**src/rtl/bus_pkg.sv**
```systemverilog
// rtl/bus_pkg.sv - shared types and constants for the multiplexed bus cycle sequencer
package bus_pkg;

  localparam int BUS_W  = 8;
  localparam int ADDR_W = 16;

  localparam logic [BUS_W-1:0] RD_DATA_ON_ERR = 8'h00;

  typedef enum logic [2:0] {
    IDLE,
    T1,
    T2,
    TW,
    T3
  } bus_state_e;

  // Strobe phase of a cycle: the bus owns the data lines from T2 until T3 ends.
  function automatic logic in_data_phase(input bus_state_e s);
    return (s == T2) || (s == TW) || (s == T3);
  endfunction

endpackage

```
**src/rtl/bus_wait_timer.sv**
```systemverilog
// rtl/bus_wait_timer.sv - saturating count of TW states with a timeout flag at WAIT_LIMIT
module bus_wait_timer #(
  parameter int WAIT_LIMIT = 15
) (
  input  logic clk,
  input  logic rst_n,
  input  logic clear,
  input  logic enable,
  output logic timeout
);

  localparam int CNT_W = (WAIT_LIMIT < 1) ? 1 : $clog2(WAIT_LIMIT + 1);
  localparam logic [CNT_W-1:0] CNT_MAX   = '1;
  localparam logic [CNT_W-1:0] CNT_LIMIT = CNT_W'(WAIT_LIMIT);

  logic [CNT_W-1:0] count;

  // Saturates rather than wraps so an unlimited wait never aliases to a small count.
  always_ff @(posedge clk) begin
    if (!rst_n || clear) begin
      count <= '0;
    end else if (enable && (count != CNT_MAX)) begin
      count <= count + CNT_W'(1);
    end
  end

  assign timeout = (WAIT_LIMIT != 0) && (count == CNT_LIMIT);

endmodule

```
**src/rtl/bus_cycle_ctrl.sv**
```systemverilog
// rtl/bus_cycle_ctrl.sv - T1/T2/TW/T3 bus cycle sequencer with wait insertion and timeout abort
module bus_cycle_ctrl
  import bus_pkg::*;
#(
  parameter int WAIT_LIMIT = 15
) (
  input  logic              clk,
  input  logic              rst_n,
  input  logic              req,
  input  logic              we,
  input  logic              io_m,
  input  logic [ADDR_W-1:0] addr,
  input  logic [BUS_W-1:0]  wdata,
  output logic              busy,
  output logic              done,
  output logic              err,
  output logic [BUS_W-1:0]  rdata,
  input  logic              ready,
  output logic              ALE,
  output logic              adbd,
  output logic [BUS_W-1:0]  addr_bus,
  output logic [BUS_W-1:0]  addr_hi,
  output logic [BUS_W-1:0]  Data_Bus_Out,
  input  logic [BUS_W-1:0]  Data_Bus_In,
  output logic              rd_n,
  output logic              wr_n,
  output logic              io_m_out
);

  bus_state_e state;
  bus_state_e next_state;

  logic              timeout;
  logic              timeout_hit;
  logic              err_pend;
  logic [ADDR_W-1:0] addr_r;
  logic              we_r;
  logic              io_m_r;
  logic [BUS_W-1:0]  wdata_r;
  logic              data_phase;

  bus_wait_timer #(
    .WAIT_LIMIT (WAIT_LIMIT)
  ) u_wait_timer (
    .clk     (clk),
    .rst_n   (rst_n),
    .clear   (state == T1),
    .enable  (next_state == TW),
    .timeout (timeout)
  );

  always_ff @(posedge clk) begin
    if (!rst_n) begin
      state <= IDLE;
    end else begin
      state <= next_state;
    end
  end

  always_comb begin
    next_state  = state;
    timeout_hit = 1'b0;
    case (state)
      IDLE: if (req) next_state = T1;
      T1:   next_state = T2;
      T2:   next_state = ready ? T3 : TW;
      TW: begin
        if (ready) begin
          next_state = T3;
        end else if (timeout) begin
          next_state  = T3;
          timeout_hit = 1'b1;
        end
      end
      T3:      next_state = IDLE;
      default: next_state = IDLE;
    endcase
  end

  always_comb begin
    data_phase = in_data_phase(state);
    busy       = (state != IDLE);
    ALE        = (state == T1);
    rd_n       = !(data_phase && !we_r);
    wr_n       = !(data_phase && we_r);
    adbd       = data_phase && we_r;
  end

  // Bus-facing fields come only from these registers so the requester may change inputs mid-cycle.
  always_ff @(posedge clk) begin
    if (!rst_n) begin
      addr_r  <= '0;
      we_r    <= 1'b0;
      io_m_r  <= 1'b0;
      wdata_r <= '0;
    end else if ((state == IDLE) && req) begin
      addr_r  <= addr;
      we_r    <= we;
      io_m_r  <= io_m;
      wdata_r <= wdata;
    end
  end

  assign addr_bus     = addr_r[BUS_W-1:0];
  assign addr_hi      = addr_r[ADDR_W-1:BUS_W];
  assign io_m_out     = io_m_r;
  assign Data_Bus_Out = wdata_r;

  always_ff @(posedge clk) begin
    if (!rst_n) begin
      err_pend <= 1'b0;
      done     <= 1'b0;
      err      <= 1'b0;
      rdata    <= '0;
    end else begin
      done <= (state == T3);
      if (state == T1) begin
        err_pend <= 1'b0;
      end else if (timeout_hit) begin
        err_pend <= 1'b1;
      end
      if (state == T3) begin
        err   <= err_pend;
        rdata <= err_pend ? RD_DATA_ON_ERR : Data_Bus_In;
      end
    end
  end

endmodule

```
**config.mk**
```make
export PLATFORM = asap7
export DESIGN_NAME = bus_cycle_ctrl
export DESIGN_NICKNAME = d
export VERILOG_FILES = /design/src/rtl/bus_pkg.sv /design/src/rtl/bus_wait_timer.sv /design/src/rtl/bus_cycle_ctrl.sv
export SDC_FILE = /design/constraint.sdc
export NUM_CORES = 1
export LEC_CHECK = 0
export ABC_AREA = 1
export BUFFER_PORTS_ARGS = -buffer_cell BUFx2_ASAP7_75t_R
export CORE_MARGIN = 3
export CORE_UTILIZATION = 40
export CORNER = TC
export CTS_BUF_LIST = BUFx2_ASAP7_75t_R
export DETAILED_ROUTE_END_ITERATION = 8
export PLACE_DENSITY = 0.77
export SLEW_MARGIN = 20
export SYNTH_ARGS = -nofsm -noshare
export SYNTH_HDL_FRONTEND = slang
export SYNTH_SLANG_ARGS = --single-unit
```
**constraint.sdc**
```tcl
# times in ps, capacitances in fF
create_clock -name clk -period 610 [get_ports clk]
set_input_delay 0 -clock clk [delete_from_list [all_inputs] [get_ports clk]]
set_output_delay 0 -clock clk [all_outputs]
set_load 2 [all_outputs]
```
Word level (Yosys, flattened, before mapping)
Cells that the tools add are included.
{"block": "totals", "ff_bits": 44, "input_bits": 38, "out_inout_bits": 40, "elab_cells": 42}
{"block": "classes", "add_sub_neg": 1, "eq_ne": 7, "mux": 9, "n_bitwise": 1, "n_reduce_logical": 14}
{"cell": "$mux W3", "count": 4}
{"cell": "$pmux W3 S4", "count": 1}
{"cell": "$eq A3 B2 Y1 const B", "count": 3}
{"cell": "$mux W8", "count": 1}
{"cell": "$add A4 B1 Y4 const B", "count": 1}
{"cell": "$eq A4 B4 Y1 const B", "count": 1}
{"cell": "$logic_and A1 B1 Y1", "count": 4}
{"cell": "$logic_not A1 Y1", "count": 4}
{"cell": "$ne A4 B4 Y1 const B", "count": 1}
{"cell": "$eq A3 B1 Y1 const B", "count": 1}
{"cell": "$eq A3 B3 Y1 const B", "count": 1}
{"cell": "$logic_not A3 Y1", "count": 1}
{"cell": "$logic_or A1 B1 Y1", "count": 3}
{"cell": "$mux W1", "count": 3}
{"cell": "$reduce_bool A3 Y1", "count": 1}
{"cell": "$reduce_or A2 Y1", "count": 1}
{"cell": "$not A1 Y1", "count": 1}

Longest topological paths before layout
Gate-level depths: netlist of run 1.
{"block": "logic_depth", "word_depth": 6, "depth_mapped": 6, "mapped_depth_nobuf": 5}

Cells and area by module
Synthesis of run 1 repeated with hierarchy kept, for this count alone.
{"block": "hier_totals", "hier_cells": 252, "hier_area_um2": 34.525}
{"mod": "bus_cycle_ctrl", "n_inst": 1, "cells_each": 225, "area_each_um2": 31.114, "seq_area_each_um2": 11.664}
{"mod": "bus_wait_timer", "n_inst": 1, "cells_each": 27, "area_each_um2": 3.412, "seq_area_each_um2": 1.166}

Worst setup path before layout of run 1
No wires, ideal clock.
{"block": "synth_path", "path_type": "register to register", "startpoint": "reg state[0]", "endpoint": "reg we_r", "setup_ps": 20.9, "t_arrival_ps": 190.0, "required_time_ps": 589.1, "setup_slack_ps": 399.1, "path_stages_with_launch": 7, "n_path_buf": 1, "synth_period_minus_slack_ps": 210.9, "path_cell_list": "DFFHQNx1 NAND2x2 NOR2x2 NAND2x2 BUFx6f OAI21x1 AOI21x1"}
{"block": "synth_via", "elab_chain_cells": 2}
{"element": "from (decl)", "line_no": "bus_cycle_ctrl.sv:30", "source": "bus_state_e state;"}
{"element": "from (signal assigned)", "line_no": "bus_cycle_ctrl.sv:56", "source": "state <= next_state;"}
{"element": "$logic_not A3 Y1", "line_no": "bus_cycle_ctrl.sv:96", "source": "end else if ((state == IDLE) && req) begin"}
{"element": "$logic_and A1 B1 Y1", "line_no": "bus_cycle_ctrl.sv:96"}
{"element": "to (signal assigned)", "line_no": "bus_cycle_ctrl.sv:98", "source": "we_r <= we;"}
{"element": "to (decl)", "line_no": "bus_cycle_ctrl.sv:37", "source": "logic we_r;"}
No other way between the ends.
A chain may end at the register's enable or synchronous reset.

Worst setup path in the final report of run 1
{"block": "layout_path", "startpoint": "reg state[0]", "endpoint": "out wr_n"}
{"block": "layout_via", "elab_chain_cells": 5, "elab_cells_between_ends": 7, "classes_between": "eq/ne (3); reduce/logical (4)"}
{"element": "$eq A3 B2 Y1", "line_no": "bus_pkg.sv:19", "source": "return (s == T2) || (s == TW) || (s == T3);"}
{"element": "$logic_or A1 B1 Y1", "line_no": "bus_pkg.sv:19"}
{"element": "$logic_or A1 B1 Y1 (*)", "line_no": "bus_pkg.sv:19"}
{"element": "$logic_and A1 B1 Y1 (*)", "line_no": "bus_cycle_ctrl.sv:85", "source": "wr_n = !(data_phase && we_r);"}
{"element": "$logic_not A1 Y1 (*)", "line_no": "bus_cycle_ctrl.sv:85"}
{"element": "to (decl)", "line_no": "bus_cycle_ctrl.sv:26", "source": "output logic wr_n,"}
Every way passes the cells marked *; elsewhere a longest branch is shown, timed or not.

==> flow_results.xml, run 1 <==
<?xml version="1.0" encoding="UTF-8"?>
<metrics>
  <group name="finish">
    <metric name="insertedDiodeCount" unit="">0</metric>
    <metric name="flow.area_growth_from_synthesis" unit="%">45.9</metric>
    <metric name="fin_nets" unit="">425</metric>
    <metric name="layout-drive-gt1-share" unit="%">49.7</metric>
  </group>
  <group name="place">
    <metric name="io_buffer_count" unit="">77</metric>
    <metric name="place_congestion" unit="">0.492</metric>
    <metric name="place_hpwl" unit="um">557</metric>
  </group>
  <group name="global_routing">
    <metric name="first_global_vias" unit="">2418</metric>
    <metric name="grt.overflow.total" unit="">0</metric>
    <metric name="grt_first_pass_wirelength" unit="um">1200</metric>
    <metric name="grt_max_degree" unit="">30</metric>
    <metric name="gr-usage-all-layers" unit="%">4.43</metric>
  </group>
  <group name="synthesis">
    <metric name="synthMostInstantiatedCell" unit="">INVx1_ASAP7_75t_R</metric>
    <metric name="dominant_cells_by_area_after_synthesis" unit="">DFFHQNx1_ASAP7_75t_R (43%), AOI21x1_ASAP7_75t_R (17%), OAI21x1_ASAP7_75t_R (11%)</metric>
    <metric name="synth_ff_type" unit="">DFFHQNx1_ASAP7_75t_R</metric>
    <metric name="synthArstFlopShare" unit="%">0</metric>
    <metric name="yosysSeqAreaShare" unit="%">43.3</metric>
    <metric name="yosysTopAreaCell" unit="">DFFHQNx1_ASAP7_75t_R</metric>
    <metric name="synth_common_cells" unit="">INVx1_ASAP7_75t_R (46), DFFHQNx1_ASAP7_75t_R (44), AOI21x1_ASAP7_75t_R (42), OAI21x1_ASAP7_75t_R (29), NAND2x1_ASAP7_75t_R (12)</metric>
    <metric name="synth_top_area_share" unit="%">43.3</metric>
    <metric name="syn_area" unit="um2">29.6</metric>
    <metric name="synthesis.instances" unit="">218</metric>
    <metric name="synth_seq_cells" unit="">44</metric>
    <metric name="syn_nets" unit="">256</metric>
    <metric name="post_synth.cell_area_avg" unit="um2">0.136</metric>
    <metric name="ys_types" unit="">22</metric>
    <metric name="syn_warnings" unit="">1</metric>
  </group>
  <group name="worst_setup_path">
    <metric name="regToRegStartpoint" unit="">state[0]</metric>
    <metric name="critical_path_origin" unit="">state[0]</metric>
    <metric name="worst-path-max-fanout" unit="">11</metric>
    <metric name="critPathTopFamily" unit="">buffers and inverters</metric>
    <metric name="worstSetupPathDepth" unit="">6</metric>
    <metric name="critical_path.slowest_cell" unit="">INVx1_ASAP7_75t_R</metric>
    <metric name="crit-reg2reg-capture" unit="">addr_r[12]</metric>
    <metric name="timing.critical_path.buf_inv" unit="">3</metric>
    <metric name="worst-r2r-cell-count" unit="">7</metric>
    <metric name="worst_path_most_repeated_cell" unit="">INVx1_ASAP7_75t_R</metric>
    <metric name="critPathMaxStageDelay" unit="ps">90</metric>
    <metric name="crit_required" unit="ps">610</metric>
    <metric name="timing.critical_path.to" unit="">wr_n</metric>
    <metric name="path_cells" unit="">NAND2x2 &gt; NOR2x1 &gt; INVx1 &gt; AOI21x1 &gt; INVx1 &gt; BUFx2</metric>
    <metric name="arrival" unit="ps">375</metric>
    <metric name="end_kind" unit="">output port</metric>
    <metric name="setup.reg_to_reg.worst_slack" unit="ps">256</metric>
    <metric name="worst-setup-path-type" unit="">reg2out</metric>
    <metric name="cp_startpoint_kind" unit="">flop</metric>
  </group>
  <group name="pwr">
    <metric name="design_power_total" unit="uW">184</metric>
    <metric name="total_switching_power" unit="uW">57.9</metric>
    <metric name="share_comb_of_total_power" unit="%">26.9</metric>
    <metric name="power.share.sequential" unit="%">52.9</metric>
    <metric name="cellPowerDensity" unit="mW/mm2">4270</metric>
    <metric name="sw_frac_of_total" unit="%">31.4</metric>
    <metric name="power.clock.fraction" unit="%">20.1</metric>
    <metric name="ir_worst_vdd" unit="mV">1.01</metric>
    <metric name="cell_internal_pwr" unit="uW">126</metric>
    <metric name="power_leakage" unit="nW">35.7</metric>
  </group>
  <group name="timing">
    <metric name="finClkSkew" unit="ps">4.84</metric>
    <metric name="max_freq" unit="MHz">2670</metric>
    <metric name="setup_tns" unit="ps">0</metric>
    <metric name="drv_slew" unit="">0</metric>
    <metric name="timing.final.hold_violations" unit="">0</metric>
    <metric name="timing.max_slew.rel_slack" unit="%">40.8</metric>
    <metric name="timing.final.setup_violations" unit="">0</metric>
    <metric name="period_minus_slack" unit="ps">375</metric>
    <metric name="rsz0062_at_grt" unit="">no</metric>
    <metric name="worst-slew-pin-transition" unit="ps">190</metric>
    <metric name="post-route-period-util" unit="%">61.4</metric>
  </group>
  <group name="clock_tree">
    <metric name="cts-buffers-inserted" unit="">5</metric>
    <metric name="cts_buffer_depth" unit="">2</metric>
    <metric name="tritoncts" unit="">built</metric>
    <metric name="cts.repair.resized" unit="">0</metric>
    <metric name="path_clk_slew" unit="ps">38</metric>
    <metric name="clkLatencyLatePin" unit="ps">54</metric>
    <metric name="cts-htree-levels" unit="">2</metric>
    <metric name="library_cell_used_as_clock_root_buffer" unit="">BUFx2_ASAP7_75t_R</metric>
    <metric name="clock_sinks" unit="">44</metric>
  </group>
  <group name="die">
    <metric name="floorplan.rows" unit="">30</metric>
    <metric name="y_dimension_of_the_die" unit="um">14.6</metric>
    <metric name="initial_utilization" unit="%">42.8</metric>
    <metric name="fp.coreArea" unit="um2">69.1</metric>
    <metric name="die_area" unit="um2">213</metric>
    <metric name="chipWidth" unit="um">14.6</metric>
    <metric name="floorplan.io_pins" unit="">78</metric>
  </group>
  <group name="detailed_routing">
    <metric name="wl_m3" unit="um">351</metric>
    <metric name="routed-wl-m4" unit="um">93</metric>
    <metric name="routed-via-count" unit="">2412</metric>
    <metric name="route.detailed.vias_per_inst" unit="">5.38</metric>
    <metric name="avgRoutedWirePerCell" unit="um">1.72</metric>
    <metric name="detailedRoute.firstIterationViolations" unit="">53</metric>
    <metric name="antenna_left" unit="">0</metric>
    <metric name="wl_m2" unit="um">248</metric>
    <metric name="remaining_drc_errors" unit="">0</metric>
    <metric name="wirelength" unit="um">771</metric>
    <metric name="detailedRoute.firstPassIterationCount" unit="">3</metric>
  </group>
  <group name="flow_run">
    <metric name="maximum_capacitance_violations" unit="">0</metric>
  </group>
  <group name="min_path">
    <metric name="worst_hold_startpoint" unit="">Data_Bus_In[0]</metric>
    <metric name="worst_hold_path_type" unit="">in2reg</metric>
  </group>
  <group name="status">
    <metric name="run_status" unit="">finished clean</metric>
  </group>
</metrics>
-- metal layers --
| layer | track usage (%) | part of all wire [%] | vias to the layer above |
|---|---|---|---|
| M1 | - | - | 1019 |
| M2 | 7.70 | 32 | 1234 |
| M3 | 8.36 | 46 | 107 |
| M4 | 2.98 | 12 | 52 |
| M5 | 2.78 | 10 | 0 |
| M6 | 0 | 0 | 0 |
| M7 | 0 | 0 | - |
-- cell families (layout without fill, tap and decap cells) --
group	after synthesis	after routing	synth area share (%)
AOI/OAI and AO/OA	74	74	28.9
xor gates and xnor gates	2	2	1.08
buffers and inverters	60	230	11.9
DFF	44	44	43.3
and+or+nand+nor	38	38	14.8
-- cell usage in the layout (no fill, tap or decap) --
master,Yosys,layout
NAND3x1_ASAP7_75t_R,11,11
DFFHQNx1_ASAP7_75t_R,44,44
XOR2x2_ASAP7_75t_R,2,2
INVx2_ASAP7_75t_R,1,4
OR3x1_ASAP7_75t_R,1,1
NOR3x1_ASAP7_75t_R,1,1
BUFx2_ASAP7_75t_R,2,179
AO21x1_ASAP7_75t_R,2,2
NOR2x2_ASAP7_75t_R,1,1
NOR2x1_ASAP7_75t_R,6,6
OAI21x1_ASAP7_75t_R,29,29
NAND2x2_ASAP7_75t_R,2,2
AOI21x1_ASAP7_75t_R,42,42
BUFx3_ASAP7_75t_R,6,1
OA21x2_ASAP7_75t_R,1,1
INVx1_ASAP7_75t_R,46,46
AND3x1_ASAP7_75t_R,1,1
AND2x2_ASAP7_75t_R,2,2
OR2x2_ASAP7_75t_R,1,1
NAND2x1_ASAP7_75t_R,12,12
-- sequential cells by signal (all words and copies together), names as in the netlist --
name / count
state: 3
Data_Bus_Out: 8
addr_r: 16
done: 1
rdata: 8
io_m_out: 1
u_wait_timer.count: 4
err: 1
we_r: 1
err_pend: 1
-- worst register-to-register path: stages (launching register included) --
cell and delay [ps]:
DFFHQNx1_ASAP7_75t_R 77, NAND2x2_ASAP7_75t_R 28, NOR2x2_ASAP7_75t_R 17, NAND2x2_ASAP7_75t_R 67, BUFx3_ASAP7_75t_R 85, OAI21x1_ASAP7_75t_R 25, BUFx2_ASAP7_75t_R 29, AOI21x1_ASAP7_75t_R 12
-- through the flow --
stage | util (%) | cells | setup slack, ps | cell area (um2) | hold slack (ps)
floorplan | - | 218 | 399 | 29.6 | 6.36
global placement | 51.5 | 343 | 293 | 35.6 | 25.9
detailed placement | 51.5 | 343 | 288 | 35.6 | 26.5
CTS | 62.4 | 447 | 229 | 43.1 | 1.70
global route | 62.5 | 448 | 210 | 43.2 | 0.0990
finish | 62.5 | 448 | 235 | 43.2 | 4.11
-- layout make-up --
| class | count | area [um2] |
|---|---|---|
| flip-flops and latches | 44 | 12.8 |
| inverters | 47 | 2.07 |
| well taps | 60 | 1.75 |
| multi-input cells | 114 | 13.3 |
| clock inverters | 3 | 0.175 |
| clock buffers | 5 | 0.365 |
| repair buffers | 175 | 12.8 |
| fillers | 351 | 25.9 |
-- power groups by stage --
| stage | Sequential (mW) | Clock (mW) | Combinational (mW) |
|---|---|---|---|
| after floorplan | 0.101 | 0 | 0.0265 |
| after global placement | 0.101 | 0 | 0.0378 |
| after detailed placement | 0.101 | 0 | 0.0382 |
| after CTS | 0.0976 | 0.0375 | 0.0497 |
| after global routing | 0.0980 | 0.0400 | 0.0528 |
| final | 0.0976 | 0.0371 | 0.0497 |
-- worst min path at each step --
stage | endpoint | slack (ps) | cells after the start
after floorplan | addr_r[10] | 6 | 2
after global placement | addr_r[12] | 26 | 3
after detailed placement | addr_r[2] | 27 | 3
after CTS | state[2] | 2 | 4
after global routing | rdata[5] | 0.1 | 5
final | rdata[0] | 4 | 5
-- repair_timing --
item / CTS / global route
hold buffers: 96 / 1
endpoints found under the hold margin: 36 / 1
setup buffers: 0 / 0
(Power assumes the default switching activity.)
==> run 2: changes to the inputs <==
clock period = 375 ps   (was 610 ps; I/O delays follow)
==> run 2 against run 1 <==
Highest routed layer unchanged; clock-buffer cell count increased by 1; worst setup slack got worse by 160 ps; non-clock buffer count increased by 18; wire length increased by 2.9%; combinational power increased by 69%; sequential cell count unchanged; hold slack got worse by 3.2 ps; first-iteration DRC count decreased by 25%; power increased by 66%.
==> flow_results.xml, run 2 (same netlist as run 1, synthesis figures left out) <==
<?xml version="1.0" encoding="UTF-8"?>
<metrics>
  <group name="timing">
    <metric name="drv_slew" unit="">0</metric>
    <metric name="post-route-period-util" unit="%">80.3</metric>
    <metric name="period_minus_slack" unit="ps">301</metric>
    <metric name="rsz0062_at_grt" unit="">no</metric>
    <metric name="worst-slew-pin-transition" unit="ps">154</metric>
    <metric name="timing.final.setup_violations" unit="">0</metric>
    <metric name="setup_tns" unit="ps">0</metric>
    <metric name="timing.max_slew.rel_slack" unit="%">51.9</metric>
    <metric name="max_freq" unit="MHz">3320</metric>
    <metric name="timing.final.hold_violations" unit="">0</metric>
    <metric name="finClkSkew" unit="ps">5.45</metric>
    <metric name="hold_slack" unit="ps">0.878</metric>
    <metric name="post-route-worst-setup-slack" unit="ps">73.9</metric>
  </group>
  <group name="finish">
    <metric name="fin_nets" unit="">443</metric>
    <metric name="layout_common_cells" unit="">BUFx2_ASAP7_75t_R (195), INVx1_ASAP7_75t_R (46), DFFHQNx1_ASAP7_75t_R (44), AOI21x1_ASAP7_75t_R (42), OAI21x1_ASAP7_75t_R (29)</metric>
    <metric name="ff_latch_area" unit="um2">12.8</metric>
    <metric name="nFillCells" unit="">358</metric>
    <metric name="flow.area_growth_from_synthesis" unit="%">50.8</metric>
    <metric name="finish.utilization" unit="%">64.6</metric>
    <metric name="layout-drive-gt1-share" unit="%">52.0</metric>
    <metric name="insertedDiodeCount" unit="">0</metric>
    <metric name="layout.cells.most_common" unit="">BUFx2_ASAP7_75t_R</metric>
    <metric name="final_cell_count_no_fill" unit="">466</metric>
    <metric name="finish.instance_area" unit="um2">44.7</metric>
    <metric name="largest_register_ffs" unit="">16</metric>
    <metric name="footprint_of_the_multi_input_gates" unit="um2">13.3</metric>
    <metric name="registers.top_by_ff_count" unit="">addr_r</metric>
  </group>
  <group name="die">
    <metric name="floorplan.io_pins" unit="">78</metric>
    <metric name="floorplan.rows" unit="">30</metric>
    <metric name="die_area" unit="um2">213</metric>
    <metric name="chipWidth" unit="um">14.6</metric>
    <metric name="initial_utilization" unit="%">42.8</metric>
    <metric name="fp.coreArea" unit="um2">69.1</metric>
    <metric name="y_dimension_of_the_die" unit="um">14.6</metric>
  </group>
  <group name="worst_setup_path">
    <metric name="critPathTopFamily" unit="">buffers and inverters</metric>
    <metric name="crit_required" unit="ps">424</metric>
    <metric name="regToRegStartpoint" unit="">state[0]</metric>
    <metric name="path_cells" unit="">NAND2x2 &gt; NOR2x2 &gt; NAND2x2 &gt; BUFx3 &gt; OAI21x1 &gt; BUFx2 &gt; AOI21x1 &gt; BUFx2</metric>
    <metric name="critical_path.slowest_cell" unit="">DFFHQNx1_ASAP7_75t_R</metric>
    <metric name="worst-path-max-fanout" unit="">16</metric>
    <metric name="timing.critical_path.buf_inv" unit="">3</metric>
    <metric name="cp_startpoint_kind" unit="">flop</metric>
    <metric name="end_kind" unit="">flop</metric>
    <metric name="worst-setup-path-type" unit="">reg2reg</metric>
    <metric name="critical_path_origin" unit="">state[0]</metric>
    <metric name="arrival" unit="ps">350</metric>
    <metric name="critPathMaxStageDelay" unit="ps">78</metric>
  </group>
  <group name="detailed_routing">
    <metric name="detailedRoute.firstPassIterationCount" unit="">3</metric>
    <metric name="remaining_drc_errors" unit="">0</metric>
    <metric name="antenna_left" unit="">0</metric>
    <metric name="avgRoutedWirePerCell" unit="um">1.70</metric>
    <metric name="route.detailed.vias_per_inst" unit="">5.15</metric>
    <metric name="detailedRoute.firstIterationViolations" unit="">40</metric>
    <metric name="routed-via-count" unit="">2399</metric>
    <metric name="wirelength" unit="um">793</metric>
  </group>
  <group name="pwr">
    <metric name="power_leakage" unit="nW">37.9</metric>
    <metric name="cellPowerDensity" unit="mW/mm2">6850</metric>
    <metric name="design_power_total" unit="uW">306</metric>
    <metric name="ir_worst_vdd" unit="mV">2.18</metric>
  </group>
  <group name="clock_tree">
    <metric name="library_cell_used_as_clock_root_buffer" unit="">BUFx2_ASAP7_75t_R</metric>
    <metric name="tritoncts" unit="">built</metric>
    <metric name="cts-htree-levels" unit="">2</metric>
    <metric name="count_of_buffers_added_by_post_cts_timing_repair_for_setup" unit="">0</metric>
    <metric name="clkLatencyLatePin" unit="ps">55</metric>
    <metric name="path_clk_slew" unit="ps">40</metric>
    <metric name="cts-buffers-inserted" unit="">5</metric>
    <metric name="clock_sinks" unit="">44</metric>
    <metric name="cts_buffer_depth" unit="">2</metric>
  </group>
  <group name="global_routing">
    <metric name="grt_first_pass_wirelength" unit="um">1220</metric>
    <metric name="gr-usage-all-layers" unit="%">4.51</metric>
    <metric name="grt_max_degree" unit="">28</metric>
    <metric name="first_global_vias" unit="">2559</metric>
    <metric name="grt.overflow.total" unit="">0</metric>
  </group>
  <group name="flow_run">
    <metric name="maximum_capacitance_violations" unit="">0</metric>
  </group>
  <group name="place">
    <metric name="place_ws" unit="ps">111</metric>
    <metric name="place_congestion" unit="">0.505</metric>
    <metric name="postPlaceCellArea" unit="um2">35.9</metric>
    <metric name="place_hpwl" unit="um">565</metric>
    <metric name="io_buffer_count" unit="">77</metric>
    <metric name="placed_cells" unit="">346</metric>
  </group>
  <group name="min_path">
    <metric name="worst_hold_startpoint" unit="">ready</metric>
    <metric name="worst_hold_path_type" unit="">in2reg</metric>
  </group>
  <group name="status">
    <metric name="run_status" unit="">finished clean</metric>
  </group>
</metrics>
==> run 2: changes by cell type in the layout (fill, tap and decap cells not counted) <==
| cell | before | now |
|---|---|---|
| BUFx2_ASAP7_75t_R | 179 | 195 |
| BUFx6f_ASAP7_75t_R | 0 | 1 |
| BUFx3_ASAP7_75t_R | 1 | 3 |
| INVx3_ASAP7_75t_R | 0 | 1 |
| INVx2_ASAP7_75t_R | 4 | 2 |
==> run 2: where the power goes <==
group / internal, mW / switching, mW / total (mW)
clock network: 0.0181 / 0.0449 / 0.0629
registers: 0.151 / 0.00799 / 0.159
logic: 0.0416 / 0.0425 / 0.0841
==> run 2: worst paths after layout <==
| check | to | slack, ps | cells past startpoint |
|---|---|---|---|
| max | Data_Bus_Out[1] | 74 | 8 |
| min | u_wait_timer.count[3] | 0.9 | 5 |
| max reg2reg | Data_Bus_Out[1] | 74 | 8 |
| min reg2reg | addr_r[3] | 50 | 1 |
==> run 2: final cells by class <==
| cell class | instances | area share (%) |
|---|---|---|
| Clock buffer | 6 | 0.979 |
| Inverter | 47 | 4.64 |
| Sequential cell | 44 | 28.7 |
| Multi-Input combinational cell | 114 | 29.7 |
| Tap cell | 60 | 3.92 |
| Timing Repair Buffer | 193 | 31.8 |
| Clock inverter | 2 | 0.294 |
==> run 2: per-layer routing <==
layer | vias to the layer above | GRT usage [%] | wire length (um)
M4 | 47 | 3.09 | 92
M2 | 1194 | 7.32 | 250
M7 | - | 0 | 0
M6 | 0 | 0 | 0
M5 | 0 | 2.75 | 80
M1 | 1055 | - | -
M3 | 103 | 9.01 | 368
==> run 2: worst register-to-register path, delay by kind of cell (launching register included) <==
family                 cells  stage delay [ps]
AND/OR/NAND/NOR            3               90
flip-flops                 1               78
buffers and inverters      3              100
AO/OA/AOI/OAI              2               27
==> run 2: repair_timing <==
item | 4_1_cts | 5_1_grt
hold endpoints to repair | 38 | 5
setup endpoints to repair | 0 | 0
hold buffers | 101 | 11
gates resized for setup | 0 | 0
==> run 3: changes to the inputs <==
PLACE_DENSITY = 0.8   (was 0.77)
clock period = 260 ps   (was 375 ps; I/O delays follow)
==> run 3 against run 2 <==
Clock skew shrank 0.13 ps; power rose by 45%; worst setup slack got worse by 65 ps; core utilization is 1.1 points higher; critical endpoint is now Data_Bus_Out[2]; sequential cell count is the same; wire length is 2.8% higher; sequential share of layout area shrank 0.48 points; first-iteration DRC count up 68%; cell count rose by 1.7%.
==> flow_results.xml, run 3 (same netlist as run 1, synthesis figures left out) <==
<?xml version="1.0" encoding="UTF-8"?>
<metrics>
  <group name="worst_setup_path">
    <metric name="critPathMaxStageDelay" unit="ps">71</metric>
    <metric name="worst_path_most_repeated_cell" unit="">BUFx2_ASAP7_75t_R</metric>
    <metric name="path_cells" unit="">INVx2 &gt; NOR2x2 &gt; NAND2x2 &gt; BUFx6f &gt; OAI21x1 &gt; BUFx2 &gt; AOI21x1 &gt; BUFx2</metric>
    <metric name="worst-path-max-fanout" unit="">26</metric>
    <metric name="regToRegStartpoint" unit="">state[2]</metric>
    <metric name="crit-reg2reg-capture" unit="">Data_Bus_Out[2]</metric>
    <metric name="crit_required" unit="ps">305</metric>
    <metric name="worst-setup-path-type" unit="">reg2reg</metric>
    <metric name="setup.reg_to_reg.worst_slack" unit="ps">9</metric>
    <metric name="worst-r2r-cell-count" unit="">8</metric>
    <metric name="arrival" unit="ps">297</metric>
    <metric name="cp_startpoint_kind" unit="">flop</metric>
    <metric name="critical_path.slowest_cell" unit="">DFFHQNx1_ASAP7_75t_R</metric>
    <metric name="end_kind" unit="">flop</metric>
  </group>
  <group name="timing">
    <metric name="max_freq" unit="MHz">3980</metric>
    <metric name="timing.max_slew.rel_slack" unit="%">60.1</metric>
    <metric name="worst-slew-pin-transition" unit="ps">128</metric>
    <metric name="period_minus_slack" unit="ps">251</metric>
    <metric name="hold_slack" unit="ps">2.37</metric>
    <metric name="finClkSkew" unit="ps">5.32</metric>
    <metric name="setup_tns" unit="ps">0</metric>
    <metric name="post-route-period-util" unit="%">96.6</metric>
    <metric name="timing.final.hold_violations" unit="">0</metric>
    <metric name="post-route-worst-setup-slack" unit="ps">8.89</metric>
    <metric name="timing.final.setup_violations" unit="">0</metric>
    <metric name="drv_slew" unit="">0</metric>
  </group>
  <group name="die">
    <metric name="fp.coreArea" unit="um2">69.1</metric>
    <metric name="die_area" unit="um2">213</metric>
    <metric name="floorplan.rows" unit="">30</metric>
    <metric name="y_dimension_of_the_die" unit="um">14.6</metric>
    <metric name="initial_utilization" unit="%">42.8</metric>
    <metric name="floorplan.io_pins" unit="">78</metric>
    <metric name="chipWidth" unit="um">14.6</metric>
  </group>
  <group name="detailed_routing">
    <metric name="routed-via-count" unit="">2495</metric>
    <metric name="wl_m3" unit="um">371</metric>
    <metric name="detailedRoute.firstIterationViolations" unit="">67</metric>
    <metric name="route.detailed.vias_per_inst" unit="">5.26</metric>
    <metric name="wirelength" unit="um">815</metric>
    <metric name="antenna_left" unit="">0</metric>
    <metric name="remaining_drc_errors" unit="">0</metric>
    <metric name="wl_m2" unit="um">249</metric>
    <metric name="avgRoutedWirePerCell" unit="um">1.72</metric>
    <metric name="routed-wl-m4" unit="um">106</metric>
    <metric name="detailedRoute.firstPassIterationCount" unit="">3</metric>
  </group>
  <group name="global_routing">
    <metric name="gr-usage-all-layers" unit="%">4.69</metric>
    <metric name="grt_util_m2" unit="%">7.90</metric>
    <metric name="grt_max_degree" unit="">28</metric>
    <metric name="grt_first_pass_wirelength" unit="um">1260</metric>
    <metric name="gr_busiest_metal" unit="">M3</metric>
    <metric name="grt.overflow.total" unit="">0</metric>
    <metric name="first_global_vias" unit="">2513</metric>
    <metric name="global_route.usage.m3" unit="%">8.64</metric>
    <metric name="groute.layer.m4.usage" unit="%">3.33</metric>
  </group>
  <group name="finish">
    <metric name="final_cell_count_no_fill" unit="">474</metric>
    <metric name="registers.top_by_ff_count" unit="">addr_r</metric>
    <metric name="finish.instance_area" unit="um2">45.4</metric>
    <metric name="layout-drive-gt1-share" unit="%">53.1</metric>
    <metric name="insertedDiodeCount" unit="">0</metric>
    <metric name="finish.utilization" unit="%">65.7</metric>
    <metric name="layout.cells.most_common" unit="">BUFx2_ASAP7_75t_R</metric>
    <metric name="layout_common_cells" unit="">BUFx2_ASAP7_75t_R (198), INVx1_ASAP7_75t_R (45), DFFHQNx1_ASAP7_75t_R (44), AOI21x1_ASAP7_75t_R (42), OAI21x1_ASAP7_75t_R (29)</metric>
    <metric name="flow.area_growth_from_synthesis" unit="%">53.4</metric>
    <metric name="largest_register_ffs" unit="">16</metric>
    <metric name="fin_nets" unit="">452</metric>
    <metric name="nFillCells" unit="">317</metric>
  </group>
  <group name="place">
    <metric name="place_ws" unit="ps">31.8</metric>
    <metric name="place_congestion" unit="">0.504</metric>
    <metric name="io_buffer_count" unit="">77</metric>
    <metric name="place_hpwl" unit="um">579</metric>
    <metric name="postPlaceCellArea" unit="um2">36.2</metric>
    <metric name="placed_cells" unit="">348</metric>
  </group>
  <group name="clock_tree">
    <metric name="cts-buffers-inserted" unit="">5</metric>
    <metric name="tritoncts" unit="">built</metric>
    <metric name="cts-htree-levels" unit="">2</metric>
    <metric name="library_cell_used_as_clock_root_buffer" unit="">BUFx2_ASAP7_75t_R</metric>
    <metric name="clock_sinks" unit="">44</metric>
    <metric name="clkLatencyLatePin" unit="ps">55</metric>
    <metric name="path_clk_slew" unit="ps">39</metric>
    <metric name="cts_buffer_depth" unit="">2</metric>
  </group>
  <group name="min_path">
    <metric name="hold_path_depth" unit="">5</metric>
    <metric name="timing.hold.worst_endpoint" unit="">rdata[6]</metric>
    <metric name="worst_hold_path_type" unit="">in2reg</metric>
    <metric name="worst_hold_startpoint" unit="">Data_Bus_In[6]</metric>
  </group>
  <group name="pwr">
    <metric name="design_power_total" unit="uW">444</metric>
    <metric name="power_leakage" unit="nW">39.0</metric>
    <metric name="cellPowerDensity" unit="mW/mm2">9780</metric>
    <metric name="ir_worst_vdd" unit="mV">2.73</metric>
  </group>
  <group name="flow_run">
    <metric name="maximum_capacitance_violations" unit="">0</metric>
  </group>
  <group name="status">
    <metric name="run_status" unit="">finished clean</metric>
  </group>
</metrics>
run 3: changes by cell type in the layout (fill, tap and decap cells not counted):
cell / delta
BUFx2_ASAP7_75t_R: +3
BUFx3_ASAP7_75t_R: +4
BUFx6f_ASAP7_75t_R: +1
INVx1_ASAP7_75t_R: -1
INVx4_ASAP7_75t_R: +1
run 3: repair_timing:
item                                    4_1_cts  5_1_grt
gates resized for setup                       1        1
hold buffers                                102       14
endpoints found under the setup margin        3        3
endpoints found under the hold margin        39       10
setup buffers                                 2        1
run 3: final cells by class:
type	instances	area (um2)	area share [%]
Timing Repair Buffer	202	15.0	33.0
Multi-Input combinational cell	114	13.3	29.2
Sequential cell	44	12.8	28.3
Inverter	47	2.10	4.62
Tap cell	60	1.75	3.85
Clock buffer	5	0.365	0.803
Clock inverter	2	0.146	0.321
run 3: worst max path at each step:
stage               cells past startpoint      from         endpoint
global route                            6  state[0]             wr_n
finish                                  8  state[2]  Data_Bus_Out[2]
floorplan                               6  state[0]             we_r
CTS                                     6  state[0]             wr_n
detailed placement                      6  state[0]             wr_n
global placement                        6  state[0]             wr_n
run 3: critical path: cells and delay by family (launching register included):
kind                   cells  cell delay (ps)
AO/OA/AOI/OAI              2               27
buffers and inverters      4              103
flip-flops                 1               71
AND/OR/NAND/NOR            2               34
run 3: report_power, final:
part	switching (mW)	total (mW)	internal (mW)	leakage [nW]
combinational	0.0638	0.128	0.0643	28.7
sequential	0.0110	0.228	0.217	9.84
clock	0.0649	0.0876	0.0227	0.495
run 3: layer usage:
layer	up-vias	share of wire, %
M3	113	46
M4	47	13
M6	0	0
M7	-	0
M5	0	11
M2	1263	31
M1	1072	-
